File: src/rtl/serial_word_aligner_pkg.sv
// Shared constants and state encoding for the serial word aligner.
package serial_word_aligner_pkg;

    localparam int unsigned WORD_W    = 8;
    localparam int unsigned BIT_CNT_W = 3;
    localparam int unsigned BC_CNT_W  = 4;

    localparam logic [WORD_W-1:0] COMMA = 8'hBC;
    localparam logic [WORD_W-1:0] IDLE  = 8'h7C;

    typedef enum logic [1:0] {
        HUNT   = 2'd0,
        ALIGN  = 2'd1,
        ACTIVE = 2'd2
    } state_t;

    // True when a parallel word is the alignment comma.
    function automatic logic is_comma_word(input logic [WORD_W-1:0] w);
        return (w == COMMA);
    endfunction

endpackage

File: src/rtl/serial_word_aligner_shift8.sv
// 8-bit MSB-first serial-in shift register with async active-low clear.
module serial_word_aligner_shift8
    import serial_word_aligner_pkg::*;
(
    input  logic              clk_32f,
    input  logic              reset_L,
    input  logic              data_in,
    output logic [WORD_W-1:0] q
);

    // Shift one new bit in at the LSB every edge; oldest bit falls off the MSB.
    always_ff @(posedge clk_32f or negedge reset_L) begin
        if (!reset_L) begin
            q <= '0;
        end else begin
            q <= {q[WORD_W-2:0], data_in};
        end
    end

endmodule

File: src/rtl/serial_word_aligner.sv
// Finds the 8-bit word boundary from comma symbols in a serial stream,
// declares lock after SYNC_COUNT aligned commas, then strobes aligned words.
module serial_word_aligner
    import serial_word_aligner_pkg::*;
#(
    parameter int unsigned SYNC_COUNT = 4
) (
    input  logic              clk_32f,
    input  logic              reset_L,
    input  logic              data_in,
    output logic [WORD_W-1:0] data_out,
    output logic              word_valid,
    output logic              is_comma,
    output logic              active
);

    localparam logic [BIT_CNT_W-1:0] LAST_BIT = BIT_CNT_W'(WORD_W - 1);
    localparam logic [BC_CNT_W-1:0]  LOCK_CNT = BC_CNT_W'(SYNC_COUNT);

    state_t               state;
    logic [WORD_W-1:0]    shreg;
    logic [BIT_CNT_W-1:0] bit_cnt;
    logic [BC_CNT_W-1:0]  bc_cnt;
    logic [BC_CNT_W-1:0]  bc_cnt_inc;
    logic                 boundary;
    logic                 shreg_comma;

    serial_word_aligner_shift8 u_shift8 (
        .clk_32f (clk_32f),
        .reset_L (reset_L),
        .data_in (data_in),
        .q       (shreg)
    );

    assign boundary    = (bit_cnt == LAST_BIT);
    assign shreg_comma = is_comma_word(shreg);
    assign bc_cnt_inc  = bc_cnt + BC_CNT_W'(1);

    // Alignment FSM, counters and registered outputs.
    always_ff @(posedge clk_32f or negedge reset_L) begin
        if (!reset_L) begin
            state      <= HUNT;
            bit_cnt    <= '0;
            bc_cnt     <= '0;
            data_out   <= '0;
            word_valid <= 1'b0;
            is_comma   <= 1'b0;
            active     <= 1'b0;
        end else begin
            word_valid <= 1'b0;
            case (state)
                HUNT: begin
                    // Any bit phase may hold the comma; it defines the boundary.
                    if (shreg_comma) begin
                        bc_cnt  <= BC_CNT_W'(1);
                        bit_cnt <= '0;
                        state   <= ALIGN;
                    end
                end
                ALIGN: begin
                    bit_cnt <= bit_cnt + BIT_CNT_W'(1);
                    if (boundary) begin
                        if (shreg_comma) begin
                            bc_cnt <= bc_cnt_inc;
                            if (bc_cnt_inc == LOCK_CNT) begin
                                state  <= ACTIVE;
                                active <= 1'b1;
                            end
                        end else begin
                            bc_cnt <= '0;
                            state  <= HUNT;
                        end
                    end
                end
                ACTIVE: begin
                    // Locked: every boundary word passes through, commas included.
                    bit_cnt <= bit_cnt + BIT_CNT_W'(1);
                    if (boundary) begin
                        data_out   <= shreg;
                        word_valid <= 1'b1;
                        is_comma   <= shreg_comma;
                    end
                end
                default: begin
                    state  <= HUNT;
                    active <= 1'b0;
                end
            endcase
        end
    end

endmodule
File: config.mk
export PLATFORM = asap7
export DESIGN_NAME = serial_word_aligner
export DESIGN_NICKNAME = d
export VERILOG_FILES = /design/src/rtl/serial_word_aligner_pkg.sv /design/src/rtl/serial_word_aligner_shift8.sv /design/src/rtl/serial_word_aligner.sv
export SDC_FILE = /design/constraint.sdc
export NUM_CORES = 1
export LEC_CHECK = 0
export BUFFER_PORTS_ARGS = -buffer_cell BUFx2_ASAP7_75t_R
export CAP_MARGIN = 20
export CORE_MARGIN = 1
export CORE_UTILIZATION = 55
export CORNER = TC
export DETAILED_ROUTE_END_ITERATION = 10
export HOLD_SLACK_MARGIN = 8.0
export PLACE_DENSITY = 0.85
export SLEW_MARGIN = 20
export SYNTH_ARGS = -nofsm -noshare
export SYNTH_HDL_FRONTEND = slang
export SYNTH_SLANG_ARGS = --single-unit
File: constraint.sdc
# times in ps, capacitances in fF
create_clock -name clk_32f -period 570 [get_ports clk_32f]
set_input_delay 114 -clock clk_32f [delete_from_list [all_inputs] [get_ports clk_32f]]
set_output_delay 114 -clock clk_32f [all_outputs]
set_load 5 [all_outputs]
==> summary.md, run 1 <==
| Metric | Value |
|---|---|
| Fin nets | `178` |
| Slew @ Worst Pin | `118 ps` |
| Skew final | `5.40 ps` |
| Initial core utilization | `roughly 57%` |
| Reg2reg path depth | `5` |
| Reg2Reg Setup Slack | `297 ps` |
| Clock latency on the worst-skew pair | `52 ps` |
| Hold worst-path end | `u_shift8.q[0]$_DFF_PN0_` |
| CP peak stage delay | `65 ps` |
| Buf+Inv Stages, Crit Path | `2` |
| Total CTS buffers | `3` |
| Boundary Pins | `14` |
| Data arrival time of the worst path | `161 ps` |
| Area contributors post-synth | `DFFASRHQNx1 52%, OA21x2 6.0%, INVx1 5.3%` |
| Critical-path top delay cell | `DFFASRHQNx1` |
| Peak VDD IR | `0.00124 V` |
| Pin count of the biggest net entering global routing | `29` |
| HP Start | `data_in` |
| Worst min path class | `in -> reg` |
| Slew Viols, Final | `0` |
| Count of different cell masters after synthesis | `34` |
| DRT iter0 DRCs | `51` |
| Crit path required time | `456 ps` |
| Async set-reset flop share out of synthesis | `100%` |
| Cell Chain, Critical Path | `INVx1 -> BUFx2` |
| Max clock buf depth | `2` |
| Via count | `1271` |
| Syn. warnings | `1` |
| Fmax | `3.63 GHz` |
| Status | `finished, final reports clean` |
| Crit Reg-Reg Endpoint | `is_comma$_DFFE_PN0P_` |
| Vias per Instance | `5.83` |
| Hold path depth | `1` |
| Yosys top cell area share | `about half` |
| Synthesized area per cell | `0.152 sq um` |
| Top layer reached by signal wires | `M5` |
| Routed wire length | `305 um` |
| Drt wl/cell | `about 1.4 um` |
| Detail Route M3 WL | `152 um` |
| Overflow after GRT | `0` |
| Vias in the first global route | `between 1000 and 1500` |
| RR Startpoint | `bit_cnt[0]$_DFFE_PN0P_` |
| Antenna fix cells | `0` |
| Hold buffer count at cts | `0` |
| Root Driver | `BUFx2` |
| Placed Area | `23.2 sq um` |
| Seq/Total Area, Yosys | `51.8%` |
| Crit share post-route | `48.3%` |
| Number of synthesized register bits | `28` |
| GPL Wtd Cong | `approximately 0.49` |
| # rows | `22` |
| Critical Path Start Type | `flop` |
| Power per cell area | `4050 mW/mm^2` |
| Overall Global Routing Usage | `6.12%` |
| DIE WIDTH | `8.11 um` |
| Number of buffers added on ports | `13` |
| Core ar. | `35.9 sq um` |
| Tmin final | `between 200 and 300 ps` |
| Post-route ant nets | `0` |
| Cell family contributing the most delay on the critical path | `flip-flops` |
| Lkg Pwr | `16.1 nW` |
| Finish-stage setup viols | `0` |
| Post-route DRC violation count | `0` |
| Clk sinks | `28` |
| DPL Wire Length | `226 um` |
| Clock-pin slew on the worst setup and hold paths | `roughly 46 ps` |
| Crit. End Element | `output port` |
| Max-Cap Viols | `0` |
| DR WL M4 | `31 um` |
| Post_cts resized | `0` |
| Worst-path maximum fanout | `2` |
| Setup TNS | `0 ps` |
| Relative slew slack | `63.1%` |
| CTS tree | `done` |
| RSZ-0062 raised after global routing | `no` |
| DIE AREA | `65.7 sq um` |
| Post-synth top cells | `28 x DFFASRHQNx1, 25 x INVx1, 12 x NAND2x1, 12 x OA21x2` |
| Most frequent cell after synthesis | `DFFASRHQNx1` |
| Die height | `8.11 um` |
| Setup CP Type | `reg -> out` |
| Fin. Hold Viols | `0` |
| Max H-tree Level | `1` |
| Mapped Cells | `135` |
| Main synth FF type | `DFFASRHQNx1` |
| Post-CTS Setup Inserts | `0` |
| M2 WL | `109 um` |
| Share of post-route cells with drive strength above 1 | `27.6%` |
| First-pass GRT wire length | `516 um` |
| Area Growth Syn to Fin | `14.4%` |
| Synthesized area | `a little over 20 sq um` |
| Drt pass-1 iters | `3` |
| Synth area leader | `DFFASRHQNx1` |
| Final Cell Area | `23.5 sq um` |
worst register-to-register path, stage by stage (launching register included):
cell         delay [ps]
DFFASRHQNx1          99
OR3x1                50
OR3x2                47
INVx6                22
AND2x2               24
AO21x1               15
where the power goes:
group / switching [W] / internal [W] / total, W / leakage, nW
clock network: 0.0000170 / 0.00000626 / 0.0000233 / 0.281
registers: 0.00000917 / 0.0000425 / 0.0000517 / 4.33
logic: 0.0000103 / 0.00000973 / 0.0000200 / 11.5
total: 0.0000365 / 0.0000585 / 0.0000950 / 16.1
sequential cells by signal, summed over array words and instances, names as in the netlist:
name / cells
state: 2
data_out: 8
word_valid: 1
active: 1
u_shift8.q: 8
bc_cnt: 4
is_comma: 1
bit_cnt: 3
cells in the final DEF (no fill, tap or decap):
master and n:
INVx3 1, OAI21x1 2, NOR2x1 4, AOI211x1 1
OR4x1 2, OR3x2 1, AND5x1 2, OA31x2 1
AND3x1 4, AO21x1 5, INVx1 25, INVx6 1
OA211x2 2, OR2x2 1, AO221x2 1, TIEHIx1 28
DFFASRHQNx1 28, OR5x1 1, XNOR2x2 1, AO211x2 2
OA21x2 12, OA22x2 1, NAND2x1 12, NOR3x1 1
AND2x2 6, AO21x2 1, OR3x1 6, OAI22x1 1
AOI21x1 1, AND4x1 3, BUFx2 16, INVx2 1
per-stage QoR:
| stage | worst slack (ps) | util (%) | hold slack [ps] | instances | power (W) |
|---|---|---|---|---|---|
| 2_1_floorplan | 333 | - | 59.9 | 162 | 0.0000752 |
| 3_3_place_gp | 313 | 64.5 | 62.9 | 214 | 0.0000718 |
| 3_5_place_dp | 308 | 64.5 | 63.1 | 214 | 0.0000729 |
| 4_1_cts | 291 | 65.3 | 50.5 | 218 | 0.0000958 |
| 5_1_grt | 283 | 65.3 | 47.2 | 218 | 0.0000989 |
| 6_report | 295 | 65.3 | 53.0 | 218 | 0.0000950 |
worst max path at each step:
stage	startpoint	to	slack, ps	cells past startpoint
final	data_out[7]$_DFFE_PN0P_	data_out[7]	295	2
after global routing	data_out[7]$_DFFE_PN0P_	data_out[7]	283	2
after CTS	data_out[7]$_DFFE_PN0P_	data_out[7]	291	2
after detailed placement	bit_cnt[0]$_DFFE_PN0P_	is_comma$_DFFE_PN0P_	308	5
after global placement	bit_cnt[0]$_DFFE_PN0P_	is_comma$_DFFE_PN0P_	313	5
after floorplan	bit_cnt[1]$_DFFE_PN0P_	data_out[0]$_DFFE_PN0P_	333	6
cells by family (layout without fill, tap and decap cells):
family | Yosys count | after routing | synth area share (%)
flip-flops | 28 | 28 | 51.8
AO/OA/AOI/OAI | 30 | 30 | 17.9
AND/OR/NAND/NOR | 43 | 43 | 19.6
XOR/XNOR | 1 | 1 | 0.782
buffers and inverters | 32 | 44 | 9.82
other | 1 | 28 | 0.213
layout make-up:
class | instances | area (sq um)
sequential | 28 | 10.6
multi-input combinational | 74 | 7.83
inverter | 27 | 1.27
tie | 28 | 1.22
tap | 44 | 1.28
clock inverter | 1 | 0.0729
fill | 198 | 12.5
timing repair buffer | 13 | 0.948
clock buffer | 3 | 0.219
routing by layer:
layer  track usage [%]  vias up
M7                   0        -
M3                12.1       79
M2                13.8      688
M1                   -      492
M4                1.50       12
M6                   0        0
M5                2.82        0
No activity file was read; power rests on OpenSTA's default activity.
==> run 2: changes to the inputs <==
--- a/config.mk
+++ b/config.mk
@@ -5,14 +5,15 @@
 export SDC_FILE = /design/constraint.sdc
 export NUM_CORES = 1
 export LEC_CHECK = 0
+export ABC_AREA = 1
 export BUFFER_PORTS_ARGS = -buffer_cell BUFx2_ASAP7_75t_R
 export CAP_MARGIN = 20
 export CORE_MARGIN = 1
-export CORE_UTILIZATION = 55
+export CORE_UTILIZATION = 53
 export CORNER = TC
 export DETAILED_ROUTE_END_ITERATION = 10
 export HOLD_SLACK_MARGIN = 8.0
-export PLACE_DENSITY = 0.85
+export PLACE_DENSITY = 0.86
 export SLEW_MARGIN = 20
 export SYNTH_ARGS = -nofsm -noshare
 export SYNTH_HDL_FRONTEND = slang
==> constraint.sdc (replaced) <==
# times in ps, capacitances in fF
create_clock -name clk_32f -period 250 [get_ports clk_32f]
set_input_delay 50 -clock clk_32f [delete_from_list [all_inputs] [get_ports clk_32f]]
set_output_delay 50 -clock clk_32f [all_outputs]
set_load 5 [all_outputs]
==> summary.md, run 2 <==
| Metric | Value |
|---|---|
| Fin nets | `198 (was 178)` |
| Drt pass-1 iters | `2 (was 3)` |
| CP peak stage delay | `91 ps (was 65 ps)` |
| Yosys top cell area share | `48.6% (was 51.8%)` |
| Overall Global Routing Usage | `6.09% (was 6.12%)` |
| Fin util | `65.3% (about the same)` |
| GPL Wtd Cong | `0.487 (was 0.489)` |
| Lkg Pwr | `19.1 nW (was 16.1 nW)` |
| Count of different cell masters after synthesis | `26 (was 34)` |
| Finish-stage setup viols | `0 (unchanged)` |
| Area contributors post-synth | `DFFASRHQNx1 49%, NOR2x1 6.8%, OAI21x1 6.4% (was DFFASRHQNx1 52%, OA21x2 6.0%, INVx1 5.3%)` |
| Die height | `8.42 um (was 8.11 um)` |
| Crit path required time | `289 ps (was 456 ps)` |
| Cell family contributing the most delay on the critical path | `flip-flops (unchanged)` |
| Register area | `10.6 sq um (unchanged)` |
| Mapped Cells | `145 (was 135)` |
| Largest family of logic cells by synthesized area | `simple AND/OR/NAND/NOR gates (unchanged)` |
| Root Driver | `BUFx2 (unchanged)` |
| Critical path depth | `5 (was 2)` |
| DIE AREA | `70.8 sq um (was 65.7 sq um)` |
| Fmax | `4.28 GHz` |
| Post-route DRC violation count | `0 (unchanged)` |
| Setup TNS | `0 ps (unchanged)` |
| Routed wire length | `314 um (was 305 um)` |
| Layout Cells excl Fill | `240 (was 218)` |
| Skew final | `5.72 ps (was 5.40 ps)` |
| Drt wl/cell | `1.31 um (was 1.40 um)` |
| Post-synthesis xor/xnor area fraction | `2.20% (was 0.782%)` |
| DPL Wire Length | `244 um (was 226 um)` |
| Max-Cap Viols | `0 (unchanged)` |
| Via count | `1262 (was 1271)` |
| Clock latency on the worst-skew pair | `53 ps (was 52 ps)` |
| # rows | `23 (was 22)` |
| DIE WIDTH | `8.42 um (was 8.11 um)` |
| Async set-reset flop share out of synthesis | `100% (unchanged)` |
| Reg2Reg Setup Slack | `17 ps (was 297 ps)` |
| Synthesized area | `21.8 sq um (was 20.5 sq um)` |
| Number of buffers added on ports | `13 (unchanged)` |
| Number of synthesized register bits | `28 (unchanged)` |
| DRT iter0 DRCs | `40 (was 51)` |
| Crit. End Element | `flop (was output port)` |
| Compound-Gate Fraction of Synth Area | `13.8% (was 17.9%)` |
| Seq/Total Area, Yosys | `48.6% (was 51.8%)` |
| Main synth FF type | `DFFASRHQNx1 (unchanged)` |
| Reg2reg path depth | `5 (unchanged)` |
| Syn. warnings | `1 (unchanged)` |
| Clk sinks | `28 (unchanged)` |
| Slew Viols, Final | `0 (unchanged)` |
| Multi-input gate area | `9.17 sq um (was 7.83 sq um)` |
| Total CTS buffers | `3 (unchanged)` |
| Crit share post-route | `93.4%` |
| RSZ-0062 raised after global routing | `no (unchanged)` |
| Max H-tree Level | `1 (unchanged)` |
| Most frequent cell after synthesis | `DFFASRHQNx1 (unchanged)` |
| Synth area leader | `DFFASRHQNx1 (unchanged)` |
| Critical-path top delay cell | `DFFASRHQNx1 (unchanged)` |
| Worst-path maximum fanout | `5 (was 2)` |
| Post-route ant nets | `0 (unchanged)` |
| Setup WS pre-CTS | `17.4 ps (was 308 ps)` |
| Commonest non-fill, non-tap cells in the layout | `28 x DFFASRHQNx1, 28 x TIEHIx1, 25 x INVx1 (unchanged)` |
| Synthesized area per cell | `0.151 sq um (was 0.152 sq um)` |
| Slew @ Worst Pin | `120 ps (was 118 ps)` |
| Tmin final | `233 ps` |
| Critical Path Start Type | `flop (unchanged)` |
| Post-CTS Setup Inserts | `0 (unchanged)` |
| Worst min path class | `in -> async (was in -> reg)` |
| Post-synth top cells | `28 x DFFASRHQNx1, 25 x INVx1, 17 x NOR2x1, 12 x OAI21x1, 11 x NAND2x1 (was 28 x DFFASRHQNx1, 25 x INVx1, 12 x NAND2x1, 12 x OA21x2)` |
| Area Growth Syn to Fin | `18.3% (was 14.4%)` |
| Max clock buf depth | `2 (unchanged)` |
| Peak VDD IR | `0.00296 V (was 0.00124 V)` |
| Boundary Pins | `14 (unchanged)` |
| Fin. Hold Viols | `0 (unchanged)` |
| Relative slew slack | `62.4% (was 63.1%)` |
| Antenna fix cells | `0 (unchanged)` |
| Data arrival time of the worst path | `272 ps (was 161 ps)` |
| Simple-Gate Fraction of Synth Area | `26.0% (was 19.6%)` |
| Total power | `0.000210 W (was 0.0000950 W)` |
| Placed cells | `234 (was 214)` |
| Power per cell area | `8130 mW/mm^2 (was 4050 mW/mm^2)` |
| Overflow after GRT | `0 (unchanged)` |
| Setup CP Type | `reg -> reg (was reg -> out)` |
| Filler cells | `212 (was 198)` |
| Biggest regs | `data_out: 8 flops, u_shift8.q: 8 flops, bc_cnt: 4 flops (unchanged)` |
| First-pass GRT wire length | `539 um (was 516 um)` |
| Adder-cell area share of the yosys netlist | `0% (unchanged)` |
| Clock-pin slew on the worst setup and hold paths | `48 ps (was 46 ps)` |
| CTS tree | `done (unchanged)` |
| Vias per Instance | `5.26 (was 5.83)` |
| Pin count of the biggest net entering global routing | `29 (unchanged)` |
| Initial core utilization | `55.2% (was 57.1%)` |
| Final WS setup | `16.5 ps (was 295 ps)` |
| Vias in the first global route | `1233 (was 1167)` |
| Cell Chain, Critical Path | `AND2x2 -> OAI21x1 -> NAND2x2 -> NOR2x1 -> AOI21x1 (was INVx1 -> BUFx2)` |
| Buf+Inv Stages, Crit Path | `0 (was 2)` |
| Status | `finished, final reports clean (unchanged)` |
| Core ar. | `39.6 sq um (was 35.9 sq um)` |
| Share of post-route cells with drive strength above 1 | `30.9% (was 27.6%)` |
[run 2: cell count changes after synthesis, moves of 6 or more]
cell and delta:
AO21x2 +6, NAND2x2 +6, NOR2x1 +13, OA21x2 -10, OAI21x1 +10, OR3x1 -6
[run 2: final cells by class]
cell class / count / share of cell area [%]
sequential: 28 / 41.1
multi-input combinational: 83 / 35.5
timing repair buffer: 20 / 6.15
inverter: 31 / 6.15
tap: 46 / 5.19
tie: 28 / 4.74
clock buffer: 3 / 0.847
clock inverter: 1 / 0.282
[run 2: timing repair]
| item | in CTS | in global routing |
|---|---|---|
| gates resized for setup | 0 | 0 |
| endpoints found under the setup margin | 0 | 0 |
| hold buffers | 2 | 0 |
| endpoints found under the hold margin | 1 | 0 |
[run 2: through the flow]
stage	cell area [sq um]	hold WS (ps)
6_report	25.8	6.83
4_1_cts	25.8	8.00
3_5_place_dp	25.4	55.5
2_1_floorplan	23.0	28.8
3_3_place_gp	25.4	55.4
5_1_grt	25.8	8.41
[run 2: cells by family (layout without fill, tap and decap cells)]
| family | after synthesis | after routing |
|---|---|---|
| AOI/OAI and AO/OA | 26 | 26 |
| xor gates and xnor gates | 3 | 3 |
| buffers and inverters | 33 | 55 |
| DFF | 28 | 28 |
| other | 1 | 28 |
| and+or+nand+nor | 54 | 54 |
[run 2: layer usage]
layer	vias up	track usage (%)	share of wire (%)	wire [um]
M1	508	-	-	-
M2	696	13.3	35	110
M3	46	13.1	55	173
M4	12	1.68	6.1	19
M5	0	1.70	3.2	10
M6	0	0	0	0
M7	-	0	0	0
[run 2: power breakdown]
part | total (W) | switching (W) | internal [W]
Clock | 0.0000548 | 0.0000405 | 0.0000143
Sequential | 0.000102 | 0.00000880 | 0.0000934
Combinational | 0.0000530 | 0.0000330 | 0.0000199
[run 2: path summary, 6_finish.rpt]
check	end	startpoint
hold reg to reg	u_shift8.q[6]$_DFF_PN0_	u_shift8.q[5]$_DFF_PN0_
min in group clk_32f	u_shift8.q[0]$_DFF_PN0_	data_in
max in group asynchronous	state[1]$_DFFE_PN0P_	reset_L
setup / recovery	bc_cnt[0]$_DFFE_PN0P_	state[1]$_DFFE_PN0P_
hold / removal	bc_cnt[2]$_DFFE_PN0P_	reset_L
setup reg to reg	bc_cnt[0]$_DFFE_PN0P_	state[1]$_DFFE_PN0P_
==> run 3: changes to the inputs <==
--- a/config.mk
+++ b/config.mk
@@ -5,14 +5,12 @@
 export SDC_FILE = /design/constraint.sdc
 export NUM_CORES = 1
 export LEC_CHECK = 0
-export ABC_AREA = 1
 export BUFFER_PORTS_ARGS = -buffer_cell BUFx2_ASAP7_75t_R
 export CAP_MARGIN = 20
 export CORE_MARGIN = 1
 export CORE_UTILIZATION = 53
 export CORNER = TC
 export DETAILED_ROUTE_END_ITERATION = 10
-export HOLD_SLACK_MARGIN = 8.0
 export PLACE_DENSITY = 0.86
 export SLEW_MARGIN = 20
 export SYNTH_ARGS = -nofsm -noshare
==> summary.md, run 3 (synthesis results as in run 1) <==
| Metric | Value |
|---|---|
| Slew @ Worst Pin | `119 ps (was 120 ps)` |
| DIE WIDTH | `8.22 um (was 8.42 um)` |
| Setup CP Type | `reg -> reg (unchanged)` |
| Pin count of the biggest net entering global routing | `29 (unchanged)` |
| Reg power frac | `44.9% (was 48.7%)` |
| Skew final | `5.16 ps (was 5.72 ps)` |
| Critical Path Start Type | `flop (unchanged)` |
| Fin. Hold Viols | `0 (unchanged)` |
| Crit path required time | `304 ps (was 289 ps)` |
| Initial core utilization | `56.1% (was 55.2%)` |
| CTS tree | `done (unchanged)` |
| Lkg Pwr | `17.8 nW (was 19.1 nW)` |
| Fin nets | `191 (was 198)` |
| Total power | `0.000229 W (was 0.000210 W)` |
| Commonest non-fill, non-tap cells in the layout | `28 x DFFASRHQNx1, 28 x TIEHIx1, 25 x INVx1 (unchanged)` |
| # rows | `22 (was 23)` |
| Fin util | `67.7% (was 65.3%)` |
| Clock share of power | `23.7% (was 26.1%)` |
| Setup TNS | `0 ps (unchanged)` |
| Crit share post-route | `98.8% (was 93.4%)` |
| Clock latency on the worst-skew pair | `52 ps (was 53 ps)` |
| Fmax | `4.05 GHz (was 4.28 GHz)` |
| Overall Global Routing Usage | `6.40% (was 6.09%)` |
| Vias in the first global route | `1331 (was 1233)` |
| Drt pass-1 iters | `2 (unchanged)` |
| Routed wire length | `332 um (was 314 um)` |
| Max-Cap Viols | `0 (unchanged)` |
| Boundary Pins | `14 (unchanged)` |
| DIE AREA | `67.6 sq um (was 70.8 sq um)` |
| Post-route ant nets | `0 (unchanged)` |
| Drt wl/cell | `1.44 um (was 1.31 um)` |
| Data arrival time of the worst path | `300 ps (was 272 ps)` |
| Clk sinks | `28 (unchanged)` |
| Power per cell area | `9260 mW/mm^2 (was 8130 mW/mm^2)` |
| Die height | `8.22 um (was 8.42 um)` |
| Share of post-route cells with drive strength above 1 | `33.2% (was 30.9%)` |
| Max clock buf depth | `2 (unchanged)` |
| Via count | `1345 (was 1262)` |
| Slew Viols, Final | `0 (unchanged)` |
| Filler cells | `189 (was 212)` |
| Core ar. | `36.6 sq um (was 39.6 sq um)` |
| Root Driver | `BUFx2 (unchanged)` |
| Max H-tree Level | `1 (unchanged)` |
| Biggest regs | `data_out: 8 flops, u_shift8.q: 8 flops, bc_cnt: 4 flops (unchanged)` |
| Worst min path class | `in -> reg (was in -> async)` |
| Status | `finished, final reports clean (unchanged)` |
| P_int | `0.000143 W (was 0.000128 W)` |
| Post-route DRC violation count | `0 (unchanged)` |
| Crit. End Element | `flop (unchanged)` |
| First-pass GRT wire length | `555 um (was 539 um)` |
| Peak VDD IR | `0.00322 V (was 0.00296 V)` |
| Switch share | `37.7% (was 39.2%)` |
| Gate power share | `31.4% (was 25.2%)` |
| Total CTS buffers | `3 (unchanged)` |
| GPL Wtd Cong | `0.503 (was 0.487)` |
| Tmin final | `247 ps (was 233 ps)` |
| Vias per Instance | `5.82 (was 5.26)` |
| Number of buffers added on ports | `13 (unchanged)` |
| Finish-stage setup viols | `0 (unchanged)` |
| Clock-pin slew on the worst setup and hold paths | `47 ps (was 48 ps)` |
| P_sw | `0.0000863 W (was 0.0000823 W)` |
| DRT iter0 DRCs | `34 (was 40)` |
| Area Growth Syn to Fin | `20.8% (was 18.3%)` |
| Antenna fix cells | `0 (unchanged)` |
| Relative slew slack | `62.8% (was 62.4%)` |
| DPL Wire Length | `253 um (was 244 um)` |
| Overflow after GRT | `0 (unchanged)` |
| Worst-path maximum fanout | `5 (unchanged)` |
==> run 3: cell count changes in the layout (fill, tap and decap cells not counted), moves of 4 or more <==
cell / previous run / this run
AO21x1: 0 / 5
AO21x2: 7 / 1
BUFx3: 4 / 12
NAND2x2: 6 / 0
NOR2x1: 17 / 4
NOR2x2: 4 / 0
OA21x2: 2 / 12
OAI21x1: 12 / 2
OR3x1: 0 / 6
==> run 3: what timing repair did <==
item                       in CTS  in global routing
hold endpoints to repair        1                  0
hold buffers                    1                  0
setup buffers                   0                  2
gates resized for setup         0                  1
setup endpoints to repair       0                  2
==> run 3: power by group through the flow <==
stage / registers [W] / clock network (W) / logic, W
detailed placement: 0.000106 / 0 / 0.0000701
global route: 0.000103 / 0.0000588 / 0.0000752
finish: 0.000103 / 0.0000544 / 0.0000720
CTS: 0.000103 / 0.0000554 / 0.0000705
global placement: 0.000106 / 0 / 0.0000686
floorplan: 0.000107 / 0 / 0.0000647
==> run 3: worst max-delay path: stages, from the launching register on <==
cell,delay (ps)
DFFASRHQNx1,82
OR4x1,45
OR4x1,54
AO221x2,43
AO21x2,25
==> run 3: final timing paths <==
path	from	end	slack, ps	cells after the start
max in group asynchronous	reset_L	data_out[7]$_DFFE_PN0P_	213	1
hold reg to reg	u_shift8.q[5]$_DFF_PN0_	u_shift8.q[6]$_DFF_PN0_	58	1
setup / recovery	u_shift8.q[3]$_DFF_PN0_	bc_cnt[3]$_DFFE_PN0P_	3	4
hold / removal	data_in	u_shift8.q[0]$_DFF_PN0_	5	2
setup reg to reg	u_shift8.q[3]$_DFF_PN0_	bc_cnt[3]$_DFFE_PN0P_	3	4
min in group asynchronous	reset_L	active$_DFFE_PN0P_	8	1
==> run 3: cell type report <==
| cell class | count | area [sq um] | share of cell area, % |
|---|---|---|---|
| Sequential cell | 28 | 10.6 | 42.9 |
| Tie cell | 28 | 1.22 | 4.95 |
| Multi-Input combinational cell | 74 | 8.00 | 32.3 |
| Clock inverter | 1 | 0.0729 | 0.294 |
| Tap cell | 44 | 1.28 | 5.18 |
| Clock buffer | 3 | 0.219 | 0.883 |
| Timing Repair Buffer | 26 | 2.07 | 8.36 |
| Inverter | 27 | 1.27 | 5.12 |
==> run 3: stage by stage <==
| stage | worst slack [ps] | hold slack, ps | instance area, sq um | std cells |
|---|---|---|---|---|
| 6_report | 3.12 | 5.36 | 24.8 | 231 |
| 5_1_grt | -0.944 | 2.00 | 24.8 | 231 |
| 4_1_cts | 1.66 | 4.30 | 24.4 | 229 |
| 3_5_place_dp | 5.71 | 55.6 | 24.0 | 224 |
| 3_3_place_gp | 9.31 | 55.5 | 24.0 | 224 |
| 2_1_floorplan | 13.1 | 28.8 | 21.7 | 162 |
==> run 3: per-layer routing <==
metal  track usage, %  part of all wire, %  wire [um]  vias to the layer above
M1                  -                    -          -                      518
M2               13.6                   33        111                      737
M3               14.1                   54        179                       78
M4               1.54                  9.3         31                       12
M5               2.00                  2.7          9                        0
M6                  0                    0          0                        0
M7                  0                    0          0                        -
